$ cat src/rtl/alu_pkg.sv
// -----------------------------------------------------------------------------
// alu_pkg
// Shared definitions for the ALU instruction decoder:
//   - opcode and condition code values
//   - bit positions of every field in the 32-bit instruction word
//   - alu_bundle_t, the decoded control bundle handed to the ALU stage
//   - is_alu_op(), true for the two-operand ALU group ADD..EOR
// No ports (package).
// -----------------------------------------------------------------------------
package alu_pkg;

    // Opcodes
    localparam logic [3:0] OP_ADD  = 4'b0000;
    localparam logic [3:0] OP_SUB  = 4'b0001;
    localparam logic [3:0] OP_MUL  = 4'b0010;
    localparam logic [3:0] OP_ORR  = 4'b0011;
    localparam logic [3:0] OP_AND  = 4'b0100;
    localparam logic [3:0] OP_EOR  = 4'b0101;
    localparam logic [3:0] OP_MOVI = 4'b0110;
    localparam logic [3:0] OP_MOV  = 4'b0111;
    localparam logic [3:0] OP_CMP  = 4'b1011;
    localparam logic [3:0] OP_LDR  = 4'b1101;
    localparam logic [3:0] OP_STR  = 4'b1110;

    // Highest legal condition code; anything above is illegal
    localparam logic [3:0] COND_MAX = 4'b1000;

    // Field bit positions
    localparam int OPC_LO = 28;
    localparam int CND_LO = 24;
    localparam int S_BIT  = 23;
    localparam int RD_LO  = 18;
    localparam int RN_LO  = 13;
    localparam int RM_LO  = 8;
    localparam int SRC_LO = 5;
    localparam int SRB_LO = 0;
    localparam int IMM_LO = 0;

    typedef struct packed {
        logic [3:0]  opcode;
        logic [3:0]  cond;
        logic        s;
        logic [2:0]  sr_cont;
        logic [4:0]  sr_bit;
        logic [15:0] imm;
        logic [4:0]  rd;
        logic [4:0]  rn;
        logic [4:0]  rm;
        logic        reg_we;
        logic        flags_we;
        logic        mem_rd;
        logic        mem_wr;
    } alu_bundle_t;

    function automatic logic is_alu_op(input logic [3:0] op);
        return (op <= OP_EOR);
    endfunction

endpackage

$ cat src/rtl/alu_field_decode.sv
// -----------------------------------------------------------------------------
// alu_field_decode
// Purely combinational field extraction and legality check for one
// instruction word.
// Ports:
//   i_instr    [31:0] instruction word
//   o_bundle          decoded control bundle (qualifiers zeroed when illegal)
//   o_illegal         unknown opcode or condition code above COND_MAX
//   o_use_rn          instruction reads rn
//   o_use_rm          instruction reads rm
//   o_use_rd          instruction reads rd (store data for STR)
// -----------------------------------------------------------------------------
module alu_field_decode
    import alu_pkg::*;
(
    input  logic [31:0] i_instr,
    output alu_bundle_t o_bundle,
    output logic        o_illegal,
    output logic        o_use_rn,
    output logic        o_use_rm,
    output logic        o_use_rd
);

    logic [3:0] w_op;
    logic       w_legal_op;
    logic       w_legal_cond;

    assign w_op = i_instr[OPC_LO +: 4];

    always_comb begin
        o_bundle     = '0;
        w_legal_op   = 1'b0;
        o_use_rn     = 1'b0;
        o_use_rm     = 1'b0;
        o_use_rd     = 1'b0;

        // Raw fields are always passed through, even for illegal words
        o_bundle.opcode  = w_op;
        o_bundle.cond    = i_instr[CND_LO +: 4];
        o_bundle.s       = i_instr[S_BIT];
        o_bundle.rd      = i_instr[RD_LO +: 5];
        o_bundle.rn      = i_instr[RN_LO +: 5];
        o_bundle.rm      = i_instr[RM_LO +: 5];
        o_bundle.sr_cont = i_instr[SRC_LO +: 3];
        o_bundle.sr_bit  = i_instr[SRB_LO +: 5];
        o_bundle.imm     = i_instr[IMM_LO +: 16];

        if (is_alu_op(w_op)) begin
            w_legal_op        = 1'b1;
            o_bundle.reg_we   = 1'b1;
            o_bundle.flags_we = i_instr[S_BIT];
            o_use_rn          = 1'b1;
            o_use_rm          = 1'b1;
        end else begin
            case (w_op)
                OP_MOVI: begin
                    w_legal_op      = 1'b1;
                    o_bundle.reg_we = 1'b1;
                end
                OP_MOV: begin
                    w_legal_op      = 1'b1;
                    o_bundle.reg_we = 1'b1;
                    o_use_rn        = 1'b1;
                end
                OP_CMP: begin
                    w_legal_op        = 1'b1;
                    o_bundle.flags_we = 1'b1;
                    o_use_rn          = 1'b1;
                    o_use_rm          = 1'b1;
                end
                OP_LDR: begin
                    w_legal_op      = 1'b1;
                    o_bundle.reg_we = 1'b1;
                    o_bundle.mem_rd = 1'b1;
                    o_use_rn        = 1'b1;
                end
                OP_STR: begin
                    w_legal_op      = 1'b1;
                    o_bundle.mem_wr = 1'b1;
                    o_use_rn        = 1'b1;
                    o_use_rd        = 1'b1;
                end
                default: begin
                    // Unknown opcode: rn is still nominally a source, but an
                    // illegal word never takes part in hazard checks anyway.
                    o_use_rn = 1'b1;
                end
            endcase
        end

        w_legal_cond = (o_bundle.cond <= COND_MAX);
        o_illegal    = !(w_legal_op && w_legal_cond);

        // An illegal bundle must not write anything downstream
        if (o_illegal) begin
            o_bundle.reg_we   = 1'b0;
            o_bundle.flags_we = 1'b0;
            o_bundle.mem_rd   = 1'b0;
            o_bundle.mem_wr   = 1'b0;
        end
    end

endmodule

$ cat src/rtl/alu_instr_decoder.sv
// -----------------------------------------------------------------------------
// alu_instr_decoder
// Registered decode stage between instruction fetch and register-read/ALU.
// One-entry pipeline register with valid/ready on both sides.
//
// Handshake: a transfer happens on a rising clk edge when valid and ready are
// both 1. in_ready = (!out_valid || out_ready) && !stall, so a held output
// stalls fetch, and a simultaneous drain + accept keeps full throughput.
//
// Optional feature (macro ALU_DEC_HAZARD_EN): load-use interlock. Accepting an
// LDR arms a countdown of LOAD_LAT cycles (legal 1..15) on its rd; while the
// countdown is nonzero, any legal instruction reading that register stalls.
// Without the macro, stall is tied low and no hazard state exists.
//
// Ports:
//   clk, rst                  clock, asynchronous active-high reset
//   in_valid, in_ready, instr instruction handshake and word
//   out_valid, out_ready      decoded-bundle handshake
//   opcode, cond, s, sr_cont, sr_bit, imm   ALU control fields
//   rd, rn, rm                register indices
//   reg_we, flags_we, mem_rd, mem_wr, illegal  decode qualifiers
//   err_sticky                set by any accepted illegal word, cleared by rst
// -----------------------------------------------------------------------------
module alu_instr_decoder
    import alu_pkg::*;
#(
    parameter int unsigned LOAD_LAT = 2
)(
    input  logic        clk,
    input  logic        rst,
    input  logic        in_valid,
    output logic        in_ready,
    input  logic [31:0] instr,
    output logic        out_valid,
    input  logic        out_ready,
    output logic [3:0]  opcode,
    output logic [3:0]  cond,
    output logic        s,
    output logic [2:0]  sr_cont,
    output logic [4:0]  sr_bit,
    output logic [15:0] imm,
    output logic [4:0]  rd,
    output logic [4:0]  rn,
    output logic [4:0]  rm,
    output logic        reg_we,
    output logic        flags_we,
    output logic        mem_rd,
    output logic        mem_wr,
    output logic        illegal,
    output logic        err_sticky
);

    alu_bundle_t w_bundle;
    logic        w_illegal;
    logic        w_use_rn;
    logic        w_use_rm;
    logic        w_use_rd;
    logic        w_stall;
    logic        w_accept;

    alu_bundle_t r_bundle;
    logic        r_illegal;
    logic        r_out_valid;
    logic        r_err_sticky;

    alu_field_decode u_field_decode (
        .i_instr   (instr),
        .o_bundle  (w_bundle),
        .o_illegal (w_illegal),
        .o_use_rn  (w_use_rn),
        .o_use_rm  (w_use_rm),
        .o_use_rd  (w_use_rd)
    );

`ifdef ALU_DEC_HAZARD_EN
    logic [3:0] r_ld_cnt;
    logic [4:0] r_ld_rd;
    logic       w_src_hit;

    always_comb begin
        w_src_hit = (w_use_rn && (w_bundle.rn == r_ld_rd)) ||
                    (w_use_rm && (w_bundle.rm == r_ld_rd)) ||
                    (w_use_rd && (w_bundle.rd == r_ld_rd));
    end

    assign w_stall = (r_ld_cnt != 4'd0) && w_src_hit && !w_illegal;

    // mem_rd is already zero for an illegal LDR, so only legal loads arm it
    always_ff @(posedge clk or posedge rst) begin
        if (rst) begin
            r_ld_cnt <= 4'd0;
            r_ld_rd  <= 5'd0;
        end else if (w_accept && w_bundle.mem_rd) begin
            r_ld_cnt <= 4'(LOAD_LAT);
            r_ld_rd  <= w_bundle.rd;
        end else if (r_ld_cnt != 4'd0) begin
            r_ld_cnt <= r_ld_cnt - 4'd1;
        end
    end
`else
    logic w_unused_hazard;
    assign w_unused_hazard = ^{w_use_rn, w_use_rm, w_use_rd, 32'(LOAD_LAT)};
    assign w_stall = 1'b0;
`endif

    assign in_ready = (!r_out_valid || out_ready) && !w_stall;
    assign w_accept = in_valid && in_ready;

    always_ff @(posedge clk or posedge rst) begin
        if (rst) begin
            r_out_valid <= 1'b0;
            r_bundle    <= '0;
            r_illegal   <= 1'b0;
        end else if (w_accept) begin
            r_out_valid <= 1'b1;
            r_bundle    <= w_bundle;
            r_illegal   <= w_illegal;
        end else if (out_ready) begin
            r_out_valid <= 1'b0;
        end
    end

    always_ff @(posedge clk or posedge rst) begin
        if (rst) begin
            r_err_sticky <= 1'b0;
        end else if (w_accept && w_illegal) begin
            r_err_sticky <= 1'b1;
        end
    end

    assign out_valid  = r_out_valid;
    assign opcode     = r_bundle.opcode;
    assign cond       = r_bundle.cond;
    assign s          = r_bundle.s;
    assign sr_cont    = r_bundle.sr_cont;
    assign sr_bit     = r_bundle.sr_bit;
    assign imm        = r_bundle.imm;
    assign rd         = r_bundle.rd;
    assign rn         = r_bundle.rn;
    assign rm         = r_bundle.rm;
    assign reg_we     = r_bundle.reg_we;
    assign flags_we   = r_bundle.flags_we;
    assign mem_rd     = r_bundle.mem_rd;
    assign mem_wr     = r_bundle.mem_wr;
    assign illegal    = r_illegal;
    assign err_sticky = r_err_sticky;

endmodule

$ cat config.mk
export PLATFORM = ihp-sg13g2
export DESIGN_NAME = alu_instr_decoder
export DESIGN_NICKNAME = d
export VERILOG_FILES = /design/src/rtl/alu_pkg.sv /design/src/rtl/alu_field_decode.sv /design/src/rtl/alu_instr_decoder.sv
export SDC_FILE = /design/constraint.sdc
export NUM_CORES = 1
export LEC_CHECK = 0
export BUFFER_PORTS_ARGS = -buffer_cell sg13g2_buf_2
export CORE_MARGIN = 18
export CORE_UTILIZATION = 50
export DETAILED_ROUTE_END_ITERATION = 8
export PLACE_DENSITY_LB_ADDON = 0.08
export SLEW_MARGIN = 20
export SYNTH_ARGS = -nofsm -noshare
export SYNTH_HDL_FRONTEND = slang
export SYNTH_SLANG_ARGS = --single-unit
$ cat constraint.sdc
create_clock -name clk -period 1.9 [get_ports clk]
set_input_delay 0.285 -clock clk [delete_from_list [all_inputs] [get_ports clk]]
set_output_delay 0.285 -clock clk [all_outputs]
set_load 0.05 [all_outputs]
After elaboration in Yosys (flattened, before gate mapping)
Cells that the tools add are included.
Widths: inputs -> output; s select.
{ "totals": {"in_bits": 36, "register_bits": 55} }
{ "op_classes": {"order_cmp": 2, "eq_ne": 5, "mux": 11, "n_reduce_logical": 9} }
{ "ops": {"columns": ["operator", "n"], "rows": [
  ["$eq 4x4->1 const B", 3],
  ["$eq 4x3->1 const B", 2],
  ["$mux 1", 8],
  ["$reduce_or 5->1", 1],
  ["$le 4x3->1 const B", 1],
  ["$le 4x4->1 const B", 1],
  ["$mux 2", 2],
  ["$mux 4", 1],
  ["$logic_and 1x1->1", 3],
  ["$reduce_or 3->1", 1],
  ["$logic_not 1->1", 2],
  ["$reduce_bool 2->1", 1],
  ["$logic_or 1x1->1", 1]
]} }

Longest topological paths before layout
Gate-level depths: netlist of run 1.
{ "logic_depth": {"depth_word": 7, "mapped_depth": 5, "mapped_depth_nobuf": 4} }

Hierarchy
A second synthesis of run 1 with hierarchy kept.
{ "hier_totals": {"cells_unflattened": 186, "hier_area_um2": 4521.4} }
{ "by_module_without_submodules": {"columns": ["module", "cells_each", "area_per_inst_um2", "seq_area_each_um2", "n_inst"], "rows": [
  ["alu_instr_decoder", 120, 3969.9, 2694.4, 1],
  ["alu_field_decode", 66, 551.5, 0.0, 1]
]} }

Worst setup path after synthesis of run 1
No wires, ideal clock.
{ "synth_timing": {"path_kind": "flip-flop to flip-flop", "start": "register r_out_valid, in the netlist out_valid", "end": "register r_bundle, in the netlist imm[14]", "n_path_buf": 2, "arrival_ns": 0.999, "setup_ns": 0.118, "path_stages_with_launch": 6, "setup_slack_ns": 0.782, "synth_period_minus_slack_ns": 1.118, "required_time_ns": 1.782, "path_cell_list": "dfrbpq_1 nand2b_2 and2_1 buf_8 buf_16 mux2_1"} }
{ "synth_via": {"elab_chain_len": 3} }
{ "synth_rtl": {"columns": ["item", "line", "rtl"], "rows": [
  ["from (decl)", "alu_instr_decoder.sv:63", "logic r_out_valid;"],
  ["from (signal assigned)", "alu_instr_decoder.sv:111", "r_out_valid <= 1'b0;"],
  ["from (signal assigned)", "alu_instr_decoder.sv:115", "r_out_valid <= 1'b1;"],
  ["from (signal assigned)", "alu_instr_decoder.sv:119", "r_out_valid <= 1'b0;"],
  ["$logic_not 1->1", "alu_instr_decoder.sv:106", "assign in_ready = (!r_out_valid || out_ready) && !w_stall;"],
  ["$logic_or 1x1->1", "alu_instr_decoder.sv:106", null],
  ["named net in_ready", "alu_instr_decoder.sv:32", "output logic in_ready,"],
  ["$logic_and 1x1->1", "alu_instr_decoder.sv:107", "assign w_accept = in_valid && in_ready;"],
  ["to (signal assigned)", "alu_instr_decoder.sv:116", "r_bundle <= w_bundle;"],
  ["to (decl)", "alu_instr_decoder.sv:61", "alu_bundle_t r_bundle;"]
]} }
The timed path passes the listed nets, and every way through them passes these cells.
A chain may end at the register's enable or synchronous reset.

Worst setup path in the final report of run 1
{ "layout_timing": {"start": "register r_out_valid, in the netlist out_valid", "end": "register r_bundle, in the netlist rn[2]"} }
{ "layout_via": {"elab_chain_len": 3} }
{ "layout_rtl": {"columns": ["item", "line"], "rows": [
  ["$logic_not 1->1", "alu_instr_decoder.sv:106"],
  ["$logic_or 1x1->1", "alu_instr_decoder.sv:106"],
  ["$logic_and 1x1->1", "alu_instr_decoder.sv:107"]
]} }
No other way between the ends.

==> impl_results.md, run 1 <==
* RR Endpoint: rn[2]
* Tcrit/Tclk final at 0.5376
* RSZ-0062 raised after global routing: no
* Worst Skew at around 0.0027 ns
* Maximum vdd drop at around 3 mV
* Area share of the largest cell type after synthesis at 0.6180
* Total number of vias at approximately 1200
* Wire length on Metal4 at about 120 µm
* Netlist cell types at 20
* Worst Setup EP: rn[2]
* Largest net degree at the start of global routing at 9
* Critical path type: flop to flop
* Lkg Pwr at 156.5 nW
* Final nets at 257
* Chip width at between 100 and 150 µm
* PwrDens at between 500 and 600 nW/µm²
* Vias in the first global route at ~1300
* Metal2 WL at 3.190 mm
* Outcome: finished, final reports clean
* Sink Count at 39
* # diodes at 0
* Setup Fix Bufs, Post-CTS at 0
* Crit-path max FO at 8
* Port bufs at between 90 and 100
* Final Hold Vio Count at 0
* Overflow after GRT at 0
* Dpl cells at between 200 and 250
* Antenna violations before repair at 0
* Total GRT Usage at 0.06279
* Vias per inst at around 5.2
* Post-synth top area cell: dfrbpq_1
* Synth Cell Area at a little over 3000 µm²
* Reg2Reg Depth at 4
* F_max at 979.0 MHz
* Mean Syn Cell Area at roughly 24 µm²
* DRC Markers at 0
* Max-slew violations at 0
* Worst EP required at roughly 2 ns
* Placer Congestion at around 0.57
* Layout cell share with drive strength beyond 1 at 0.4636
* Ranking of synthesized cells by area: dfrbpq_1 62%, mux2_1 18%, buf_16 4.4%
* Yosys Warn Count at 1
* Setup TNS at 0 ns
* Wirelength, routed at about 5.9 mm
* Rel. slew slack at 0.9059
* Initial DRC count at 79
* Worst reg2reg startpoint: out_valid
* Cts bufs inserted at 9
* Core area at 5915 µm²
* First-pass GRT wire length at roughly 8.7 mm
* Tap cells at 0
* Final Setup Violations at 0
* Syn nets at roughly 170
* Final Non-Filler Cells at 220
* Clock latency on the worst-skew pair at about 0.21 ns
* CTS Buffer Depth at 2
* Metal3 WL at 2.594 mm
* Min Tclk post-route at between 1 and 1.5 ns
* Placement Rows at 20
* Initial core utilization at 0.5227
* Flop-to-flop setup slack at ~0.88 ns
* Antenna viol nets, final at 0
* Resize count post-CTS at 0
* Register area share after synthesis at 0.6180
* Worst Path Arrival at between 1 and 1.5 ns
* CTS H-tree lvls at 3
* Wirelength per Cell at roughly 27 µm
* Flops & latches, synth at 39
* CP Launch Point: out_valid
* Critical path capture point type: flop
* Critical Path Start Type: flop
* Cts hold-fix bufs at 0
* Die Area at around 13000 µm²
* Worst-path clk slew at approximately 0.040 ns
* Max-cap viol count at 0
* Die Height at about 110 µm
* Clk root buf: buf_4
* Mapped Cells at 129
* Max-fanout violation count at 0
* Detailed-placement wirelength estimate at 4.947 mm
* Drt pass-1 iters at 4
* CTS tree: built
* Worst Hold Class: input pin to flop
* IO Count at 92
* Syn-to-layout area delta at 24.53%
* Slew @ Worst Pin at between 0.2 and 0.25 ns
per-stage QoR:
| step | hold slack [ns] | worst slack [ns] | power [mW] | util | area [µm²] |
|---|---|---|---|---|---|
| after global placement | 0.2714 | 0.6987 | 1.795 | 0.6279 | 3714 |
| after global routing | 0.2318 | 0.8056 | 2.203 | 0.6509 | 3850 |
| after detailed placement | 0.2750 | 0.6691 | 1.801 | 0.6279 | 3714 |
| final | 0.2497 | 0.8785 | 2.125 | 0.6509 | 3850 |
| after floorplan | 0.3818 | 0.7285 | 1.661 | - | 3092 |
| after CTS | 0.2370 | 0.8572 | 2.147 | 0.6509 | 3850 |
synth_stat cells:
| cell type | instances |
|---|---|
| buf_2 | 1 |
| buf_16 | 3 |
| nand3b_1 | 1 |
| o21ai_1 | 7 |
| buf_1 | 16 |
| and2_1 | 3 |
| nand2_1 | 7 |
| a21oi_1 | 2 |
| dfrbpq_1 | 39 |
| nand2b_2 | 1 |
| nand3_1 | 1 |
| nor4_1 | 2 |
| mux2_1 | 30 |
| inv_1 | 5 |
| a21o_1 | 4 |
| xor2_1 | 1 |
| nor3_1 | 1 |
| nor2_1 | 2 |
| buf_8 | 1 |
| nand2b_1 | 2 |
cell families (layout without fill, tap and decap cells):
family,count (synthesis),after routing,synth area share
buf+inv,26,117,0.1009
xor+xnor,1,1,0.004695
flops,39,39,0.6180
compound gates,13,13,0.04284
mux,30,30,0.1761
simple gates,20,20,0.05751
cell type report:
type,count,area (µm²)
Fill cell,294,2065
Multi-Input combinational cell,64,869.1
Sequential cell,39,1911
Clock inverter,1,5.443
Timing Repair Buffer,102,907.2
Inverter,5,27.22
Clock buffer,9,130.6
worst min path at each step:
stage / from / endpoint / slack (ns) / cells past startpoint
after floorplan: in_valid / out_valid / 0.38 / 1
after global placement: opcode[3] / opcode[3] / 0.27 / 2
after detailed placement: opcode[0] / opcode[0] / 0.27 / 2
after CTS: in_valid / out_valid / 0.24 / 2
after global routing: in_valid / out_valid / 0.23 / 2
final: in_valid / out_valid / 0.25 / 2
cell usage in the layout, fill, tap and decap left out, drive strengths merged:
cell type    n
a21o         4
a21oi        2
and2         3
buf        111
dfrbpq      39
inv          6
mux2        30
nand2        7
nand2b       3
nand3        1
nand3b       1
nor2         2
nor3         1
nor4         2
o21ai        7
xor2         1
critical path, cell delays in order (launching register included):
cell and delay [ns]:
dfrbpq_1 0.19, nand2b_2 0.05, and2_1 0.20, buf_1 0.25, mux2_1 0.21
flip-flops by register name, summed over array words and instances (netlist names):
name and count:
flags_we 1, reg_we 1, s 1, err_sticky 1, rn 3, mem_rd 1
sr_bit 4, opcode 4, illegal 1, imm 9, mem_wr 1, cond 4
out_valid 1, sr_cont 2, rd 5
per-layer routing:
layer   share of wire  vias to the layer above  GRT usage
Metal1              -                      634          -
Metal2           0.54                      501     0.1573
Metal3           0.44                       14     0.1005
Metal4          0.019                        2          0
Metal5         0.0049                        -          0
report_power, final:
part	total, mW	switching [mW]	internal [mW]
Sequential	1.26	0.0389	1.22
Clock	0.343	0.168	0.175
Combinational	0.522	0.354	0.167
Total	2.12	0.561	1.56
No activity file was read; power rests on OpenSTA's default activity.
==> run 2, diff against run 1 <==
Settings changed: ABC_AREA set to 1, CORE_UTILIZATION 50 to 42.
Clock period 1.9 ns to 0.9 ns, I/O delays scaled along.
==> impl_results.md, run 2 <==
* Cts bufs inserted at 9
* Antenna violations before repair at 0
* Ranking of synthesized cells by area: dfrbpq_1 62%, mux2_1 15%, nand2_1 4.7%
* Fin area at approximately 4000 µm²
* Wirelength per Cell at 25.89 µm
* Final nets at between 200 and 300
* Tcrit/Tclk final at 0.9202
* Overflow after GRT at 0
* Max-cap viol count at 0
* Post-synth top area cell: dfrbpq_1
* Critical Path Start Type: flop
* Detailed-placement wirelength estimate at about 5.2 mm
* CP Launch Point: out_valid
* Placement Rows at 22
* Register area share after synthesis at 0.6249
* Setup TNS at 0 ns
* Slowest-stage cell, CP: dfrbpq_1
* Initial core utilization at 0.4327
* Wirelength, routed at around 6.3 mm
* Leading cell type in the layout, fill and taps excluded: buf_2
* Rel. slew slack at 0.9159
* Wire length on Metal4 at 56 µm
* Vias in the first global route at between 1000 and 1500
* Chip width at around 120 µm
* Total GRT Usage at 0.05966
* Antenna viol nets, final at 0
* Yosys Warn Count at 1
* Clk root buf: buf_4
* Crit-path max FO at 8
* Die Area at between 10000 and 15000 µm²
* Flops & latches, synth at 39
* Worst reg2reg startpoint: out_valid
* Port bufs at between 90 and 100
* Clock latency on the worst-skew pair at around 0.22 ns
* Max stage delay on crit path at around 0.2 ns
* Syn-to-layout area delta at 30.74%
* # diodes at 0
* Layout cell share with drive strength beyond 1 at 0.4628
* Synth cell count leaders: 39 x dfrbpq_1, 25 x mux2_1, 20 x nand2_1
* Top FF cell, synth: dfrbpq_1
* Placer Congestion at 0.5470
* Critical path capture point type: flop
* Worst Hold Class: input pin to flop
* Cells along the critical path: a21oi_2 -> buf_2 -> buf_1 -> nor2_1 -> a21oi_1
* Area share of the largest cell type after synthesis at 0.6249
* Lkg Pwr at 219.3 nW
* Tap cells at 0
* IO Count at 92
* Worst Path Arrival at around 0.92 ns
* Tot Pwr at between 4 and 5 mW
* PwrDens at between 1000 and 1500 nW/µm²
* Slew @ Worst Pin at 0.2109 ns
* Netlist cell types at 15
* Dpl cells at between 200 and 250
* Metal2 WL at 3.468 mm
* CTS Buffer Depth at 2
* Most frequent cells in the layout: 93 x buf_2, 39 x dfrbpq_1, 25 x mux2_1
* Mean Syn Cell Area at about 21 µm²
* F_max at roughly 1200 MHz
* Min Tclk post-route at a little over 0.8 ns
* CTS H-tree lvls at 3
* Max reg flops at 9
* Drt pass-1 iters at 4
* Final Setup Violations at 0
* Max-slew violations at 0
* Mapped Cells at around 150
* RSZ-0062 raised after global routing: no
* CTS tree: built
* Metal3 WL at around 2.7 mm
* Maximum vdd drop at 4.983 mV
* Critical path type: flop to flop
* Outcome: finished, final reports clean
* Largest net degree at the start of global routing at 9
* Syn nets at roughly 180
* Vias per inst at between 5 and 6
* Count leader, synth: dfrbpq_1
* Max-fanout violation count at 0
* First-pass GRT wire length at between 9 and 10 mm
* Worst-path clk slew at 0.04 ns
* Post-DP Area at 3859 µm²
* Die Height at approximately 120 µm
* Synth Cell Area at just over 3000 µm²
* Critical hold path startpoint: in_valid
* Worst EP required at a little under 1 ns
* Cts hold-fix bufs at 0
* Final Non-Filler Cells at between 200 and 250
* Sink Count at 39
* Worst Skew at 0.002530 ns
* Core area at around 7000 µm²
* Initial DRC count at 50
* Total number of vias at about 1200
* Final Hold Vio Count at 0
* DRC Markers at 0
* Final Core Density at 0.5657
[run 2: changes by cell type after synthesis, moves of 3 or more]
cell and change:
a21o_1 -4, a21oi_1 +6, and2_1 -3, buf_16 -3, buf_8 +3, inv_1 +6, mux2_1 -5, nand2_1 +13
nor2_1 +9, o21ai_1 -3
[run 2: path summary, 6_finish.rpt]
| path | endpoint | slack, ns | cells after the start |
|---|---|---|---|
| worst max-delay path | opcode[2] | 0.07 | 5 |
| worst min-delay path | out_valid | 0.09 | 3 |
| worst max register to register | opcode[2] | 0.07 | 5 |
| worst min register to register | err_sticky | 0.29 | 1 |
| max in group asynchronous | rd[0] | 0.42 | 3 |
| min in group asynchronous | sr_bit[2] | 0.19 | 2 |
[run 2: layout make-up]
class                           instances  area, µm²
Timing Repair Buffer                  106       1027
Sequential cell                        39       1911
Clock inverter                          1      5.443
Inverter                               13      76.20
Clock buffer                            9      130.6
Multi-Input combinational cell         74      847.3
Fill cell                             389       3068
[run 2: routing by layer]
metal	global-route usage	part of all wire
Metal5	0	0
Metal4	0	0.0089
Metal3	0.09284	0.44
Metal2	0.1527	0.55
[run 2: where the power goes]
group | total, mW | internal [mW] | switching (mW)
logic | 1.13 | 0.366 | 0.759
clock network | 0.732 | 0.369 | 0.363
registers | 2.65 | 2.57 | 0.0812
total | 4.51 | 3.30 | 1.20
[run 2: cells by family after synthesis]
group	after synthesis	synth area share
mux	25	0.1484
buf+inv	34	0.09792
simple gates	36	0.08843
compound gates	13	0.04036
flops	39	0.6249
[run 2: critical path: cells and delay by family, from the launching register on]
| family | cells | cell delay, ns |
|---|---|---|
| flip-flops | 1 | 0.20 |
| AND/OR/NAND/NOR | 1 | 0.05 |
| buffers and inverters | 2 | 0.27 |
| AO/OA/AOI/OAI | 2 | 0.19 |
[run 2: per-stage QoR]
step / hold slack, ns / setup slack [ns]
after floorplan: 0.2363 / 0.01592
after global placement: 0.2745 / 0.08482
after detailed placement: 0.2841 / 0.04847
after CTS: 0.08273 / 0.05473
after global routing: 0.08930 / 0.01051
final: 0.09215 / 0.07178
[run 2: repair_timing]
item | in CTS | in global routing
resized for setup | 0 | 1
setup buffers | 0 | 0
setup endpoints to repair | 0 | 4
==> run 3, diff against run 2 <==
Settings changed: RECOVER_POWER set to 100.
==> impl_results.md, run 3 (synthesis results as in run 2) <==
* Max-fanout violation count at 0
* Wirelength, routed at around 6 mm
* Final Hold Vio Count at 0
* Initial core utilization at 0.4327
* Critical path capture point type: flop
* Port bufs at 91
* Dpl cells at approximately 230
* Layout cell share with drive strength beyond 1 at 0.2231
* Worst Hold Class: input pin to flop
* Footprint of the multi-input gates at roughly 850 µm²
* Rel. slew slack at 0.9018
* Antenna violations before repair at 0
* Min Tclk post-route at approximately 0.83 ns
* Total number of vias at around 1200
* Setup TNS at 0 ns
* PwrDens at 1142 nW/µm²
* Worst Skew at approximately 0.0035 ns
* F_max at between 1000 and 1500 MHz
* Most frequent cells in the layout: 64 x buf_1, 39 x dfrbpq_1, 38 x buf_2
* Maximum vdd drop at a little over 4 mV
* Placement Rows at 22
* First-pass GRT wire length at ~9.4 mm
* # fillers at around 420
* Syn-to-layout area delta at 26.65%
* Wirelength per Cell at between 20 and 30 µm
* Cts bufs inserted at 9
* CTS tree: built
* Chip width at approximately 120 µm
* Total GRT Usage at 0.05966
* Final worst setup slack at approximately 0.071 ns
* Slew @ Worst Pin at 0.2462 ns
* Largest net degree at the start of global routing at 9
* Max-slew violations at 0
* CTS Buffer Depth at 2
* Final Non-Filler Cells at approximately 240
* Vias in the first global route at approximately 1400
* Cts hold-fix bufs at 0
* CTS H-tree lvls at 3
* Leading cell type in the layout, fill and taps excluded: buf_1
* Final Core Density at 0.5480
* DRC Markers at 0
* Tap cells at 0
* Pre-CTS setup slack at a little under 0.05 ns
* IO Count at between 90 and 100
* Drt pass-1 iters at 4
* Max reg flops at 9
* Final Setup Violations at 0
* Final nets at roughly 280
* Core area at about 7000 µm²
* Placer Congestion at approximately 0.55
* Crit-path max FO at 8
* Critical Path Start Type: flop
* Tcrit/Tclk final at 0.9212
* Lkg Pwr at approximately 220 nW
* Antenna viol nets, final at 0
* Worst-path clk slew at approximately 0.04 ns
* Max-cap viol count at 0
* Sink Count at 39
* Worst EP required at 0.99 ns
* Die Area at about 15000 µm²
* Detailed-placement wirelength estimate at roughly 5.2 mm
* Clk root buf: buf_4
* Setup Fix Bufs, Post-CTS at 0
* RSZ-0062 raised after global routing: no
* Clock latency on the worst-skew pair at between 0.2 and 0.25 ns
* Die Height at roughly 120 µm
* Resize count post-CTS at 0
* Worst Path Arrival at between 0.9 and 1 ns
* Outcome: finished, final reports clean
* Register Area at 1911 µm²
* Overflow after GRT at 0
* Critical path type: flop to flop
* # diodes at 0
* Vias per inst at about 5.1
* Initial DRC count at 56
==> run 3: changes by cell type in the layout (fill, tap and decap cells not counted) <==
cell	delta
buf_2	-55
buf_1	+57
buf_4	-1
inv_1	+1
inv_2	-1
buf_8	-1
==> run 3: report_power, final <==
part	internal (mW)	switching (mW)
logic	0.288	0.756
registers	2.57	0.0764
clock network	0.369	0.368
==> run 3: final timing paths <==
check	from	cells after the start	slack, ns	to
worst max-delay path	out_valid	5	0.07	opcode[2]
worst min-delay path	in_valid	3	0.09	out_valid
worst max register to register	out_valid	5	0.07	opcode[2]
worst min register to register	err_sticky	1	0.29	err_sticky
max in group asynchronous	rst	4	0.11	cond[1]
min in group asynchronous	rst	2	0.26	sr_bit[2]
==> run 3: final cells by class <==
cell class | instances | share of cell area
multi-input cells | 74 | 0.2188
clock buffers | 9 | 0.03374
inverters | 13 | 0.01921
clock inverters | 1 | 0.001406
flip-flops and latches | 39 | 0.4934
repair buffers | 106 | 0.2334
==> run 3: worst max-delay path, cell delays in order (launching register included) <==
cell and delay (ns):
dfrbpq_1 0.20, a21oi_2 0.13, buf_2 0.15, buf_1 0.12, nor2_1 0.05, a21oi_1 0.06
==> run 3: metrics by stage <==
stage	power (mW)	area, µm²	hold slack [ns]
2_1_floorplan	3.462	3059	0.2363
3_3_place_gp	3.796	3859	0.2745
3_5_place_dp	3.809	3859	0.2841
4_1_cts	4.549	3995	0.08273
5_1_grt	4.589	3872	0.08930
6_report	4.423	3872	0.09186
==> run 3: per-layer routing <==
metal	vias up	wire length (µm)	global-route usage
Metal5	-	0	0
Metal4	0	57	0
Metal3	10	2749	0.09284
Metal2	553	3367	0.1527
Metal1	682	-	-
